[src/rtl/gpi_seq_pkg.sv]
// rtl/gpi_seq_pkg.sv - shared state encoding for the GPI pattern sequencer
package gpi_seq_pkg;

    typedef enum logic [1:0] {
        ST_IDLE = 2'd0,
        ST_HOLD = 2'd1,
        ST_DONE = 2'd2
    } seq_state_t;

    localparam int SEQ_STATE_W = 2;

endpackage

[src/rtl/gpi_tick_gen.sv]
// rtl/gpi_tick_gen.sv - clock-enable prescaler; tick is high for one clk every PRESCALE clks
module gpi_tick_gen #(
    parameter int PRESCALE = 4
) (
    input  logic clk,
    input  logic rst_n,
    input  logic clr,
    output logic tick
);

    localparam int CW = (PRESCALE > 1) ? $clog2(PRESCALE) : 1;
    localparam logic [CW-1:0] CNT_MAX = CW'(PRESCALE - 1);

    logic [CW-1:0] cnt;

    always_ff @(posedge clk) begin
        if (!rst_n || clr) begin
            cnt <= '0;
        end else if (cnt == CNT_MAX) begin
            cnt <= '0;
        end else begin
            cnt <= cnt + CW'(1);
        end
    end

    assign tick = (cnt == CNT_MAX);

endmodule

[src/rtl/gpi_pattern_sequencer.sv]
// rtl/gpi_pattern_sequencer.sv - steps the GPI bus through a programmable (value, hold) table
module gpi_pattern_sequencer
    import gpi_seq_pkg::*;
#(
    parameter int DATA_W   = 8,
    parameter int DEPTH    = 4,
    parameter int DUR_W    = 16,
    parameter int PRESCALE = 4,
    parameter logic [DATA_W-1:0] IDLE_VAL = '0,
    localparam int AW = $clog2(DEPTH)
) (
    input  logic              clk,
    input  logic              rst_n,
    input  logic              cfg_we,
    input  logic [AW-1:0]     cfg_addr,
    input  logic [DATA_W-1:0] cfg_value,
    input  logic [DUR_W-1:0]  cfg_hold,
    input  logic [AW-1:0]     seq_last,
    input  logic              loop_en,
    input  logic              start,
    input  logic              stop,
    output logic [DATA_W-1:0] gpi,
    output logic              busy,
    output logic [AW-1:0]     step_idx,
    output logic              step_pulse,
    output logic              done
);

    logic [DATA_W-1:0] tbl_value [DEPTH];
    logic [DUR_W-1:0]  tbl_hold  [DEPTH];

    seq_state_t        state;
    logic [AW-1:0]     last;
    logic [DUR_W-1:0]  remain;
    logic [AW-1:0]     nxt_idx;
    logic              accept;
    logic              tick;

    // A zero hold still drives the entry for one tick.
    function automatic logic [DUR_W-1:0] eff_hold(input logic [DUR_W-1:0] h);
        return (h == '0) ? DUR_W'(1) : h;
    endfunction

    assign accept  = (state != ST_HOLD) && start && !stop;
    assign nxt_idx = step_idx + AW'(1);

    gpi_tick_gen #(
        .PRESCALE (PRESCALE)
    ) u_tick_gen (
        .clk   (clk),
        .rst_n (rst_n),
        .clr   (accept),
        .tick  (tick)
    );

    // Writes commit at the edge, so a reload in the same cycle sees the old entry.
    always_ff @(posedge clk) begin
        if (!rst_n) begin
            for (int i = 0; i < DEPTH; i++) begin
                tbl_value[i] <= '0;
                tbl_hold[i]  <= '0;
            end
        end else if (cfg_we) begin
            tbl_value[cfg_addr] <= cfg_value;
            tbl_hold[cfg_addr]  <= cfg_hold;
        end
    end

    always_ff @(posedge clk) begin
        if (!rst_n) begin
            state      <= ST_IDLE;
            gpi        <= IDLE_VAL;
            busy       <= 1'b0;
            done       <= 1'b0;
            step_pulse <= 1'b0;
            step_idx   <= '0;
            last       <= '0;
            remain     <= '0;
        end else begin
            done       <= 1'b0;
            step_pulse <= 1'b0;
            case (state)
                ST_IDLE, ST_DONE: begin
                    if (stop) begin
                        state    <= ST_IDLE;
                        gpi      <= IDLE_VAL;
                        busy     <= 1'b0;
                        step_idx <= '0;
                    end else if (start) begin
                        state      <= ST_HOLD;
                        last       <= seq_last;
                        step_idx   <= '0;
                        gpi        <= tbl_value[0];
                        remain     <= eff_hold(tbl_hold[0]);
                        step_pulse <= 1'b1;
                        busy       <= 1'b1;
                    end
                end
                ST_HOLD: begin
                    if (stop) begin
                        state    <= ST_IDLE;
                        gpi      <= IDLE_VAL;
                        busy     <= 1'b0;
                        step_idx <= '0;
                    end else if (tick) begin
                        if (remain > DUR_W'(1)) begin
                            remain <= remain - DUR_W'(1);
                        end else if (step_idx < last) begin
                            step_idx   <= nxt_idx;
                            gpi        <= tbl_value[nxt_idx];
                            remain     <= eff_hold(tbl_hold[nxt_idx]);
                            step_pulse <= 1'b1;
                        end else if (loop_en) begin
                            step_idx   <= '0;
                            gpi        <= tbl_value[0];
                            remain     <= eff_hold(tbl_hold[0]);
                            step_pulse <= 1'b1;
                        end else begin
                            state <= ST_DONE;
                            done  <= 1'b1;
                            busy  <= 1'b0;
                        end
                    end
                end
                default: begin
                    state <= ST_IDLE;
                    gpi   <= IDLE_VAL;
                    busy  <= 1'b0;
                end
            endcase
        end
    end

endmodule

[config.mk]
export PLATFORM = asap7
export DESIGN_NAME = gpi_pattern_sequencer
export DESIGN_NICKNAME = d
export VERILOG_FILES = /design/src/rtl/gpi_seq_pkg.sv /design/src/rtl/gpi_tick_gen.sv /design/src/rtl/gpi_pattern_sequencer.sv
export SDC_FILE = /design/constraint.sdc
export NUM_CORES = 1
export LEC_CHECK = 0
export BUFFER_PORTS_ARGS = -buffer_cell BUFx3_ASAP7_75t_R
export CAP_MARGIN = 40
export CORE_MARGIN = 1
export CORE_UTILIZATION = 58
export CORNER = BC
export CTS_CLUSTER_SIZE = 28
export DETAILED_ROUTE_END_ITERATION = 10
export PLACE_DENSITY = 0.79
export SYNTH_ARGS = -nofsm -noshare
export SYNTH_HDL_FRONTEND = slang
export SYNTH_SLANG_ARGS = --single-unit
[constraint.sdc]
# times in ps, capacitances in fF
create_clock -name clk -period 300 [get_ports clk]
set_input_delay 45 -clock clk [delete_from_list [all_inputs] [get_ports clk]]
set_output_delay 45 -clock clk [all_outputs]
set_load 1 [all_outputs]
Yosys cells after proc, flatten, opt, wreduce, memory -nomap -nowiden --
Memories as Yosys holds them, arrays and structs flattened. Index checks and enable logic that the tools add are counted.
Storage, ports and cells: output and inout bits 13, input bits 34, logic and storage cells 115, register bits after elaboration 35, RAM bits 96, memories 2
Memory list:
- tbl_hold | depth 4, bits a word 16, rd ports 2, clocked after memory_dff 0, write ports 4, RTL line gpi_pattern_sequencer.sv:30 | logic [DUR_W-1:0] tbl_hold [DEPTH];
- tbl_value | depth 4, bits a word 8, rd ports 2, clocked after memory_dff 0, write ports 4, RTL line gpi_pattern_sequencer.sv:29 | logic [DATA_W-1:0] tbl_value [DEPTH];
Cells by class: reduce and logical (&&, ||, !) cells 19, order comparisons 2, equal/unequal tests 15, bitwise gates (word level) 4, muxes and demuxes 61, add/sub/neg operators 3
Operators with widths (count):
- two-way mux 16 bit | 10
- two-way mux 8 bit | 8
- zero test 16 bit | 2
- two-way mux 2 bit | 16
- case mux 16 bit (2 select lines) | 1
- two-way mux 1 bit | 21
- greater-than comparator 16 x 1 -> 1 bit, second input constant | 1
- case mux 8 bit (2 select lines) | 1
- OR reduction 16 bit | 1
- subtractor 16 x 1 -> 16 bit, second input constant | 1
- inequality test 3 bit, second input constant | 5
- AND reduction 5 bit | 2
- inequality test 2 bit, second input constant | 4
- inequality test 4 bit, second input constant | 2
- case mux 2 bit (2 select lines) | 2
- OR reduction 8 bit | 1
- AND reduction 6 bit | 1
- OR reduction 6 bit | 1
- adder 2 x 1 -> 2 bit, second input constant | 2
- equality test 2 bit, second input constant | 2
- NOT 1 bit | 4
- case mux 1 bit (2 select lines) | 2
- AND reduction 4 bit | 1
- OR reduction 2 bit | 2
- other kinds (9) | 11

Longest topological paths before layout --
Gate-level depths: netlist (run 1). An unclocked memory read counts as a cell.
depth in word-level cells 9, mapped depth 9, gate-level depth less buffers 7

Modules after synthesis --
Synthesis (run 1) repeated with hierarchy kept, for this count alone.
Unflattened totals: cells, all modules 834, area, all modules 98.561 um^2
Modules (own cells, without submodules):
- gpi_pattern_sequencer | area each 97.482 um^2, sequential area each 37.325 um^2, times used 1, cells each 827
- gpi_tick_gen | area each 1.079 um^2, sequential area each 0.583 um^2, times used 1, cells each 7

Least setup slack after synthesis (run 1) --
No wires, ideal clock.
path kind register to register, start point register step_idx[0], end point register remain[0], cell stages (with the launch flop) 9, required time 284.8 ps, slack 56.4 ps, setup time 15.2 ps, arrival time 228.5 ps, clock period less this slack 243.6 ps, path buffers 2, cell sequence DFFHQNx1 -> BUFx12f -> BUFx12f -> OA211x2 -> OR4x1 -> OR5x1 -> OR5x1 -> AOI211x1 -> OA211x2
Between the ends: longest elaborated chain between the ends 9, elaborated cells on any way between the ends 12, those cells by class 1 x add/sub; 1 x order compare; 1 x eq/ne; 6 x mux; 2 x reduce/logical; 1 x memory
Ends and longest elaborated chain:
- start: declaration | RTL line gpi_pattern_sequencer.sv:24 | output logic [AW-1:0] step_idx,
- start signal: assignment | RTL line gpi_pattern_sequencer.sv:109 | step_idx <= nxt_idx;
- adder 2 x 1 -> 2 bit | RTL line gpi_pattern_sequencer.sv:45 | assign nxt_idx = step_idx + AW'(1);
- memory read (4 x 16 bit)
- zero test 16 bit | RTL line gpi_pattern_sequencer.sv:41 | return (h == '0) ? DUR_W'(1) : h;
- two-way mux 16 bit | RTL line gpi_pattern_sequencer.sv:41
- two-way mux 16 bit | RTL line gpi_pattern_sequencer.sv:108 | end else if (step_idx < last) begin
- two-way mux 16 bit | RTL line gpi_pattern_sequencer.sv:106 | if (remain > DUR_W'(1)) begin
- two-way mux 16 bit | RTL line gpi_pattern_sequencer.sv:105 | end else if (tick) begin
- two-way mux 16 bit | RTL line gpi_pattern_sequencer.sv:100 | if (stop) begin
- case mux 16 bit (2 select lines) | RTL line gpi_pattern_sequencer.sv:82 | case (state)
- end signal: assignment | RTL line gpi_pattern_sequencer.sv:107 | remain <= remain - DUR_W'(1);
- end signal: assignment | RTL line gpi_pattern_sequencer.sv:111 | remain <= eff_hold(tbl_hold[nxt_idx]);
- end signal: assignment | RTL line gpi_pattern_sequencer.sv:116 | remain <= eff_hold(tbl_hold[0]);
- end: declaration | RTL line gpi_pattern_sequencer.sv:34 | logic [DUR_W-1:0] remain;
Several ways; a longest one is shown, not always the timed one. The select of a mux whose other input is x is not followed. A chain may end at the register's enable or synchronous reset.

Worst setup path in the final report (run 1) --
Ends and elaborated chain as after synthesis.

==> results of run 1 <==
==> worst register-to-register path: stages, from the launching register on <==
cell and delay (ps):
DFFHQNx2 49, BUFx6f 24, NAND2x1 24, OA211x2 28, OR4x1 27, OR5x1 34
OR5x1 34, AOI211x1 11, OA211x2 20
==> how the worst max path moves through the flow <==
stage	start	endpoint	slack, ps
floorplan	step_idx[0]	remain[0]	56
global placement	step_idx[0]	remain[0]	46
detailed placement	step_idx[0]	remain[0]	44
CTS	step_idx[0]	step_idx[0]	46
global route	step_idx[0]	step_idx[0]	39
finish	step_idx[0]	remain[0]	41
==> cell families (layout without fill, tap and decap cells) <==
logic type	Yosys count	in the layout
AO/OA/AOI/OAI	254	254
XOR/XNOR	11	11
buffers and inverters	189	240
flip-flops	130	130
AND/OR/NAND/NOR	254	254
==> area by class of cell <==
type / instances / area [µm²]
timing repair buffer: 78 / 6.65
inverter: 130 / 5.70
sequential: 130 / 37.9
clock inverter: 5 / 0.671
fill: 852 / 58.2
clock buffer: 27 / 6.08
multi-input combinational: 519 / 50.7
tap: 96 / 2.80
==> through the flow <==
step	std cells	total power, mW	worst slack [ps]
2_1_floorplan	838	0.979	56.4
3_3_place_gp	929	1.02	46.4
3_5_place_dp	929	1.02	43.7
4_1_cts	985	1.89	46.0
5_1_grt	985	1.92	39.2
6_report	985	1.89	40.6
==> cells in the final DEF (no fill, tap or decap), types with 13 or more instances in the layout <==
| cell | instances |
|---|---|
| OA21x2 | 25 |
| AND3x1 | 119 |
| OAI21x1 | 13 |
| AND2x2 | 21 |
| OA211x2 | 72 |
| BUFx3 | 51 |
| BUFx2 | 24 |
| INVx1 | 129 |
| AND4x1 | 13 |
| DFFHQNx1 | 129 |
| OR3x1 | 21 |
| BUFx10 | 16 |
| NAND2x1 | 56 |
| AO21x1 | 121 |
==> state kept, by name, summed over array words and instances, names as in the netlist <==
register,cells
done,1
gpi,8
tbl_hold,64
tbl_value,32
remain,16
state,2
step_idx,2
step_pulse,1
last,2
u_tick_gen.cnt,2
==> layer usage <==
metal | up-vias | track usage (%) | share of wire [%]
M1 | 2961 | - | -
M3 | 621 | 22.7 | 48
M2 | 4150 | 28.6 | 37
M4 | 50 | 2.89 | 13
M7 | - | 0 | 0
M5 | 0 | 2.63 | 1.9
M6 | 0 | 0 | 0
==> report_power, final <==
group | leakage (nW) | total [mW] | internal (mW) | switching [mW]
Clock | 6.25 | 0.874 | 0.585 | 0.288
Sequential | 21.3 | 0.715 | 0.695 | 0.0202
Combinational | 49.8 | 0.300 | 0.154 | 0.146
==> timing repair <==
item                                   4_1_cts  5_1_grt
setup buffers                                0        0
endpoints found under the hold margin       69        0
hold buffers                                24        0
resized for setup                            0        0
==> reports/metrics.cfg, run 1 <==
[clock_tree]
cts_max_path_buffers = 2
root_buffer = BUFx4
htree_num_levels = 4
clk_latency_ps = 63
clkSinkCount = 130
tritoncts = done
clkTransAtPathRegs_ps = 14
cts_buffers = 17

[critical_path]
slowest_stage = DFFHQNx2
cp_num_buf_inv = 1
crit_fanout = 36
slowest_delay_ps = 49
cp_top_family = simple AND/OR/NAND/NOR gates
startpoint_type = flip-flop
r2r_setup_slack_ps = 41
cp.depth = 8
crit_type = flip-flop to flip-flop
endpoint_kind = flip-flop
cp_cell_sequence = BUFx6f, NAND2x1, OA211x2, OR4x1, OR5x1, OR5x1, AOI211x1, OA211x2
cp.arrival_ps = 312
reg2reg_from = step_idx[0]
crit_required_ps = 353
worst-r2r-cell-count = 8
r2r-end = remain[0]

[layout]
syn2layout_area_growth_pct = 11.3
final_cell_area_um2 = 110
antenna_cells = 0
final_layout_size_suffix_gt1_share_pct = 28.0
fin_util_pct = 65.5
nets = 910

[die]
rows = 48
die_y_um = 15.1
core_um2 = 169
io_pins = 47
die_w_um = 15.1
die_area_um2 = 227
start_util_pct = 58.8

[drt]
drc_errors = 0
ant_nets = 0
viasPerCell = 7.90
dr_wl_m4_um = 277
m3_length_mm = 1.05
drt_iter0_markers = 212
wl_per_cell_um = 2.21
wl_m2_um = 808
first_pass_iters = 4
vias = 7782
routed_wl_mm = 2.17

[synth]
synth_area_leaders = DFFHQNx1 (38%), AO21x1 (11%), AND3x1 (10%), OA211x2 (8.5%), INVx1 (5.7%)
synth_top_cell_by_area = DFFHQNx1
synth_comb_area_leader = compound AO/OA/AOI/OAI gates
synth_cells = 838
synth_warnings = 1
ys.flop_type = DFFHQNx1
synth_common_cells = DFFHQNx1 (130), INVx1 (129), AO21x1 (121)
synth_top_cell_area_share_pct = 38.2
synth_compound_area_share_pct = 26.5
synth_seq_area_share_pct = 38.2
synth.most_common_cell = DFFHQNx1
postSynthAreaPerCell_um2 = 0.118
synthXorXnorAreaFrac_pct = 1.78
yosys.cell_types.count = 34
async_flop_share_pct = 0
ys_ff_latch = 130
synthSimpleGateAreaFrac_pct = 22.8
synth_fa_ha_area_share_pct = 0
syn_area_um2 = 99.2
syn_nets = 872

[sta]
period_minus_slack_ps = 259
fmax_mhz = 3860
setup_tns_ps = 0
hold_viol = 0
worst_slew_pin_slew_ps = 205
maxSlewHeadroom_pct = 35.8
grt_setup_unrepaired = false
fin_skew_ps = 4.53
period_share_pct = 86.5
slew_violations = 0
setup_viol = 0
hold_ws_ps = 8.22

[placement]
dp_hpwl_mm = 1.44
port_buffers = 46
place_congestion = 0.571
place_area_um2 = 102

[min_path]
holdPathStages = 3
min_to = tbl_value[1][1]
hold_start = cfg_value[1]
holdCritPathClass = primary input to flip-flop

[global_route]
grt_pass1_vias = 6985
grtUsageTotal_pct = 11.7
grt_overflow = 0
grt_max_degree = 113
grt_pass1_wl_mm = 3.45

[pwr]
power_density_nw_per_um2 = 17100
p_leak_nw = 77.3
vdd_drop_max_mv = 6.92

[run_status]
status = finished clean

[flow_run]
max_cap_violations = 0

Power figures use the tool's default switching activity.
==> run 2: changes to the inputs <==
REMOVE_ABC_BUFFERS = 1   (was not set)
==> run 2 against run 1 <==
Worst setup slack worse by 8.3 ps. Critical path type unchanged. Die area unchanged. Routed wire length is 2.1% lower. Register-to-register slack got worse by 8 ps. Utilization about the same. Cell area is essentially flat. Largest power group unchanged. Largest cell class unchanged.
==> reports/metrics.cfg, run 2 (synthesis results as in run 1) <==
[run_status]
status = finished clean

[global_route]
grt_pass1_wl_mm = 3.38  ; -2.0%
grt_overflow = 0  ; unchanged
grt_pass1_vias = 7040  ; +0.79%
grtUsageTotal_pct = 11.5  ; -0.22 points
grt_max_degree = 53  ; -53%

[layout]
final_layout_size_suffix_gt1_share_pct = 28.9  ; +0.88 points
largest_reg_flops = 64  ; unchanged
antenna_cells = 0  ; unchanged
nets = 922  ; +1.3%
final_cell_mix = INVx1 (129), DFFHQNx1 (129), AO21x1 (121), AND3x1 (119), OA211x2 (72)
largestRegisters = tbl_hold: 64 flops, tbl_value: 32 flops, remain: 16 flops
largest_register = tbl_hold
fin_util_pct = 65.5  ; about the same
syn2layout_area_growth_pct = 11.3  ; about the same

[drt]
first_pass_iters = 4  ; unchanged
drt_iter0_markers = 246  ; +16%
ant_nets = 0  ; unchanged
viasPerCell = 7.77  ; -1.7%
drc_errors = 0  ; unchanged
wl_per_cell_um = 2.14  ; -3.2%
routed_wl_mm = 2.13  ; -2.1%
vias = 7734  ; -0.62%

[sta]
worst_slew_pin_slew_ps = 96.1  ; -109 ps
period_share_pct = 89.2  ; +2.8 points
setup_viol = 0  ; unchanged
maxSlewHeadroom_pct = 70.0  ; +34 points
hold_viol = 0  ; unchanged
fin_skew_ps = 3.37  ; -1.15 ps
period_minus_slack_ps = 268  ; +8.28 ps
fmax_mhz = 3740  ; -3.1%
slew_violations = 0  ; unchanged
grt_setup_unrepaired = false

[pwr]
seqPwrFrac_pct = 39.8  ; +1.9 points
p_leak_nw = 77.8  ; +0.59%
combinationalPowerShare_pct = 16.7  ; +0.8 points
p_sw_mw = 0.439  ; -3.3%
intPower_mw = 1.36  ; -5.4%
power_mw = 1.80  ; -4.9%
clock_power_share_pct = 43.4  ; -2.8 points
swShare_pct = 24.4  ; +0.41 points
vdd_drop_max_mv = 5.67  ; -18%
power_density_nw_per_um2 = 16300  ; -4.9%

[clock_tree]
clkSinkCount = 130  ; unchanged
cts_buffers = 17  ; unchanged
clk_latency_ps = 62  ; about the same
tritoncts = done
root_buffer = BUFx4
clkTransAtPathRegs_ps = 12  ; -2 ps
htree_num_levels = 4  ; unchanged
cts_max_path_buffers = 2  ; unchanged

[die]
start_util_pct = 58.8  ; unchanged
rows = 48  ; unchanged
core_um2 = 169  ; unchanged
io_pins = 47  ; unchanged
die_w_um = 15.1  ; unchanged
die_y_um = 15.1  ; unchanged
die_area_um2 = 227  ; unchanged

[critical_path]
crit_type = flip-flop to flip-flop
crit_fanout = 17  ; -53%
cp.arrival_ps = 325  ; +13 ps
endpoint_kind = flip-flop
startpoint_type = flip-flop
crit_required_ps = 357  ; +4 ps

[placement]
dp_hpwl_mm = 1.40  ; -3.3%
port_buffers = 46  ; unchanged
place_congestion = 0.595  ; +4.3%

[min_path]
holdCritPathClass = primary input to flip-flop

[flow_run]
max_cap_violations = 0  ; unchanged

-- run 2: changes by cell type in the layout (fill, tap and decap cells not counted), sizes merged --
cell,change
CKINVDC,-1
BUF,+12
-- run 2: what timing repair did --
action                    4_1_cts  5_1_grt
hold buffers                   24        0
gates resized for setup         0        0
setup buffers                   0        0
hold endpoints to repair       72        0
-- run 2: power groups by stage --
| stage | logic (mW) | registers (mW) | clock network (mW) |
|---|---|---|---|
| finish | 0.301 | 0.716 | 0.780 |
| global route | 0.312 | 0.716 | 0.803 |
| CTS | 0.298 | 0.716 | 0.781 |
| detailed placement | 0.289 | 0.734 | 0 |
| global placement | 0.287 | 0.734 | 0 |
| floorplan | 0.225 | 0.734 | 0 |
-- run 2: path summary, 6_finish.rpt --
kind,from,to,slack [ps],cells after the start
max reg2reg,step_idx[1],remain[6],32,7
max,step_idx[1],remain[6],32,7
min reg2reg,tbl_value[3][4],tbl_value[3][4],46,2
min,cfg_value[5],tbl_value[2][5],9,3
-- run 2: worst max-delay path: stages, from the launching register on --
cell	delay, ps
DFFHQNx1	64
BUFx3	29
AO21x1	26
AO21x1	22
OAI21x1	16
NAND2x1	35
OA211x2	45
AO32x1	22
-- run 2: area by class of cell --
class	instances	area (µm²)
flip-flops and latches	130	37.9
repair buffers	90	7.64
well taps	96	2.80
multi-input cells	519	50.7
fillers	857	58.2
clock inverters	4	0.350
clock buffers	27	5.39
inverters	130	5.70
-- run 2: per-stage QoR --
step / setup WS (ps) / cells / TNS, ps / hold WS [ps] / instance area [µm²]
after floorplan: -128 / 779 / -3290 / 43.8 / 94.3
after global placement: 39.0 / 941 / 0 / 44.7 / 103
after detailed placement: 32.5 / 941 / 0 / 44.7 / 103
after CTS: 36.0 / 996 / 0 / 8.38 / 110
after global routing: 24.6 / 996 / 0 / 6.73 / 110
final: 32.3 / 996 / 0 / 9.25 / 110
-- run 2: routing by layer --
| layer | wire, µm | share of wire (%) | vias to the layer above | GRT usage, % |
|---|---|---|---|---|
| M6 | 0 | 0 | 0 | 0 |
| M5 | 46 | 2.2 | 0 | 3.03 |
| M4 | 245 | 12 | 53 | 2.77 |
| M7 | 0 | 0 | - | 0 |
| M3 | 1060 | 50 | 550 | 22.9 |
| M1 | - | - | 2984 | - |
| M2 | 775 | 36 | 4147 | 27.0 |
==> run 3: changes to the inputs <==
RECOVER_POWER = 25   (was not set)
==> run 3 against run 2 <==
First-iteration DRC count unchanged. Final cell count is the same. Flip-flop and latch count unchanged. Via count about the same. Utilization barely moved. Global-route usage did not move. Clock power about the same. Sequential power about the same. Register-to-register slack about the same. Total power barely moved. Fmax hardly changed. Combinational power is essentially flat. Critical endpoint unchanged. Largest power group unchanged. Highest routed layer unchanged.
==> reports/metrics.cfg, run 3 (synthesis results as in run 1) <==
[clock_tree]
clkTransAtPathRegs_ps = 12  ; about the same
tritoncts = done
cts_setup_buffers = 0  ; unchanged
root_buffer = BUFx4
hold_buffers = 24  ; unchanged
cts_max_path_buffers = 2  ; unchanged
cts_buffers = 17  ; unchanged
htree_num_levels = 4  ; unchanged
clk_latency_ps = 62  ; about the same
clkSinkCount = 130  ; unchanged
post_cts_resized = 0  ; unchanged

[layout]
n_fill_cell = 859  ; +0.23%
final_layout_size_suffix_gt1_share_pct = 28.9  ; unchanged
antenna_cells = 0  ; unchanged
syn2layout_area_growth_pct = 11.3  ; about the same
final_cell_mix = INVx1 (129), DFFHQNx1 (129), AO21x1 (121), AND3x1 (119), OA211x2 (72)
nets = 922  ; unchanged
seq_area_um2 = 37.9  ; unchanged
fin_cells = 996  ; unchanged
fin_util_pct = 65.5  ; about the same
largestRegisters = tbl_hold: 64 flops, tbl_value: 32 flops, remain: 16 flops
largest_reg_flops = 64  ; unchanged
multi_input_area_um2 = 50.7  ; unchanged
largest_register = tbl_hold

[drt]
vias = 7733  ; -0.013%
viasPerCell = 7.76  ; about the same
ant_nets = 0  ; unchanged
drt_iter0_markers = 246  ; unchanged
wl_per_cell_um = 2.14  ; unchanged
first_pass_iters = 4  ; unchanged
drc_errors = 0  ; unchanged
routed_wl_mm = 2.13  ; unchanged

[pwr]
clock_power_share_pct = 43.4  ; about the same
combinationalPowerShare_pct = 16.7  ; about the same
intPower_mw = 1.36  ; about the same
p_leak_nw = 77.7  ; -0.16%
seqPwrFrac_pct = 39.8  ; about the same
vdd_drop_max_mv = 5.61  ; -1.0%
swShare_pct = 24.4  ; about the same
p_sw_mw = 0.439  ; about the same
power_density_nw_per_um2 = 16300  ; about the same

[sta]
slew_violations = 0  ; unchanged
grt_setup_unrepaired = false
period_minus_slack_ps = 268  ; -0.00190 ps
worst_slew_pin_slew_ps = 117  ; +21.3 ps
fmax_mhz = 3740  ; about the same
period_share_pct = 89.2  ; about the same
hold_viol = 0  ; unchanged
setup_viol = 0  ; unchanged
hold_ws_ps = 9.25  ; unchanged
maxSlewHeadroom_pct = 63.3  ; -6.7 points
fin_skew_ps = 3.37  ; unchanged

[global_route]
grtUsageTotal_pct = 11.5  ; unchanged
grt_overflow = 0  ; unchanged
grt_pass1_vias = 7040  ; unchanged
grt_max_degree = 53  ; unchanged
grt_pass1_wl_mm = 3.38  ; unchanged

[die]
core_um2 = 169  ; unchanged
io_pins = 47  ; unchanged
die_area_um2 = 227  ; unchanged
die_y_um = 15.1  ; unchanged
rows = 48  ; unchanged
die_w_um = 15.1  ; unchanged
start_util_pct = 58.8  ; unchanged

[placement]
place_congestion = 0.595  ; unchanged
dpl.cell_count = 941  ; unchanged
dp_hpwl_mm = 1.40  ; unchanged
port_buffers = 46  ; unchanged

[critical_path]
cp.arrival_ps = 325  ; about the same
r2r_setup_slack_ps = 32  ; about the same
slowest_delay_ps = 64  ; about the same
endpoint_kind = flip-flop
reg2reg_from = step_idx[1]
cp-startpoint = step_idx[1]
crit_type = flip-flop to flip-flop
crit_required_ps = 357  ; about the same
slowest_stage = DFFHQNx1
cpMostUsedCell = AO21x1
r2r-end = remain[6]
crit_fanout = 17  ; unchanged
endpoint = remain[6]
cp_cell_sequence = BUFx3, AO21x1, AO21x1, OAI21x1, NAND2x1, OA211x2, AO32x1
worst-r2r-cell-count = 7  ; unchanged
startpoint_type = flip-flop

[flow_run]
max_cap_violations = 0  ; unchanged

[min_path]
holdCritPathClass = primary input to flip-flop

[run_status]
status = finished clean

==> run 3: final cells by class <==
type,instances,share of cell area [%]
clock buffer,27,4.89
tap,96,2.54
inverter,130,5.16
timing repair buffer,90,6.87
sequential,130,34.4
multi-input combinational,519,45.9
clock inverter,4,0.317
==> run 3: worst max-delay path, delay by kind of cell (launching register included) <==
family,cells,cell delay (ps)
compound gates,5,131
buf+inv,1,29
flops,1,64
simple gates,1,35
==> run 3: per-layer routing <==
metal | track usage [%] | routed length, µm | up-vias | share of wire (%)
M5 | 3.03 | 46 | 0 | 2.2
M4 | 2.77 | 245 | 53 | 12
M3 | 22.9 | 1060 | 547 | 50
M2 | 27.0 | 775 | 4149 | 36
M6 | 0 | 0 | 0 | 0
M1 | - | - | 2984 | -
M7 | 0 | 0 | - | 0
==> run 3: per-stage QoR <==
stage / power [mW] / TNS (ps) / setup slack [ps] / instance area, µm²
2_1_floorplan: 0.959 / -3290 / -128 / 94.3
3_3_place_gp: 1.02 / 0 / 39.0 / 103
3_5_place_dp: 1.02 / 0 / 32.5 / 103
4_1_cts: 1.79 / 0 / 36.0 / 110
5_1_grt: 1.83 / 0 / 24.6 / 110
6_report: 1.80 / 0 / 32.3 / 110
==> run 3: how the worst min path moves through the flow <==
| stage | slack [ps] | to | depth (start not counted) | start |
|---|---|---|---|---|
| 6_report | 9 | tbl_value[2][5] | 3 | cfg_value[5] |
| 5_1_grt | 7 | tbl_value[1][1] | 3 | cfg_value[1] |
| 4_1_cts | 8 | tbl_value[2][0] | 3 | cfg_value[0] |
| 3_5_place_dp | 45 | tbl_value[3][4] | 2 | tbl_value[3][4] |
| 3_3_place_gp | 45 | tbl_value[3][1] | 2 | tbl_value[3][1] |
| 2_1_floorplan | 44 | tbl_value[3][0] | 2 | tbl_value[3][0] |
==> run 3: power groups by stage <==
stage / logic [mW] / clock network [mW] / registers [mW]
2_1_floorplan: 0.225 / 0 / 0.734
3_3_place_gp: 0.287 / 0 / 0.734
3_5_place_dp: 0.289 / 0 / 0.734
4_1_cts: 0.298 / 0.781 / 0.716
5_1_grt: 0.311 / 0.803 / 0.716
6_report: 0.300 / 0.780 / 0.716
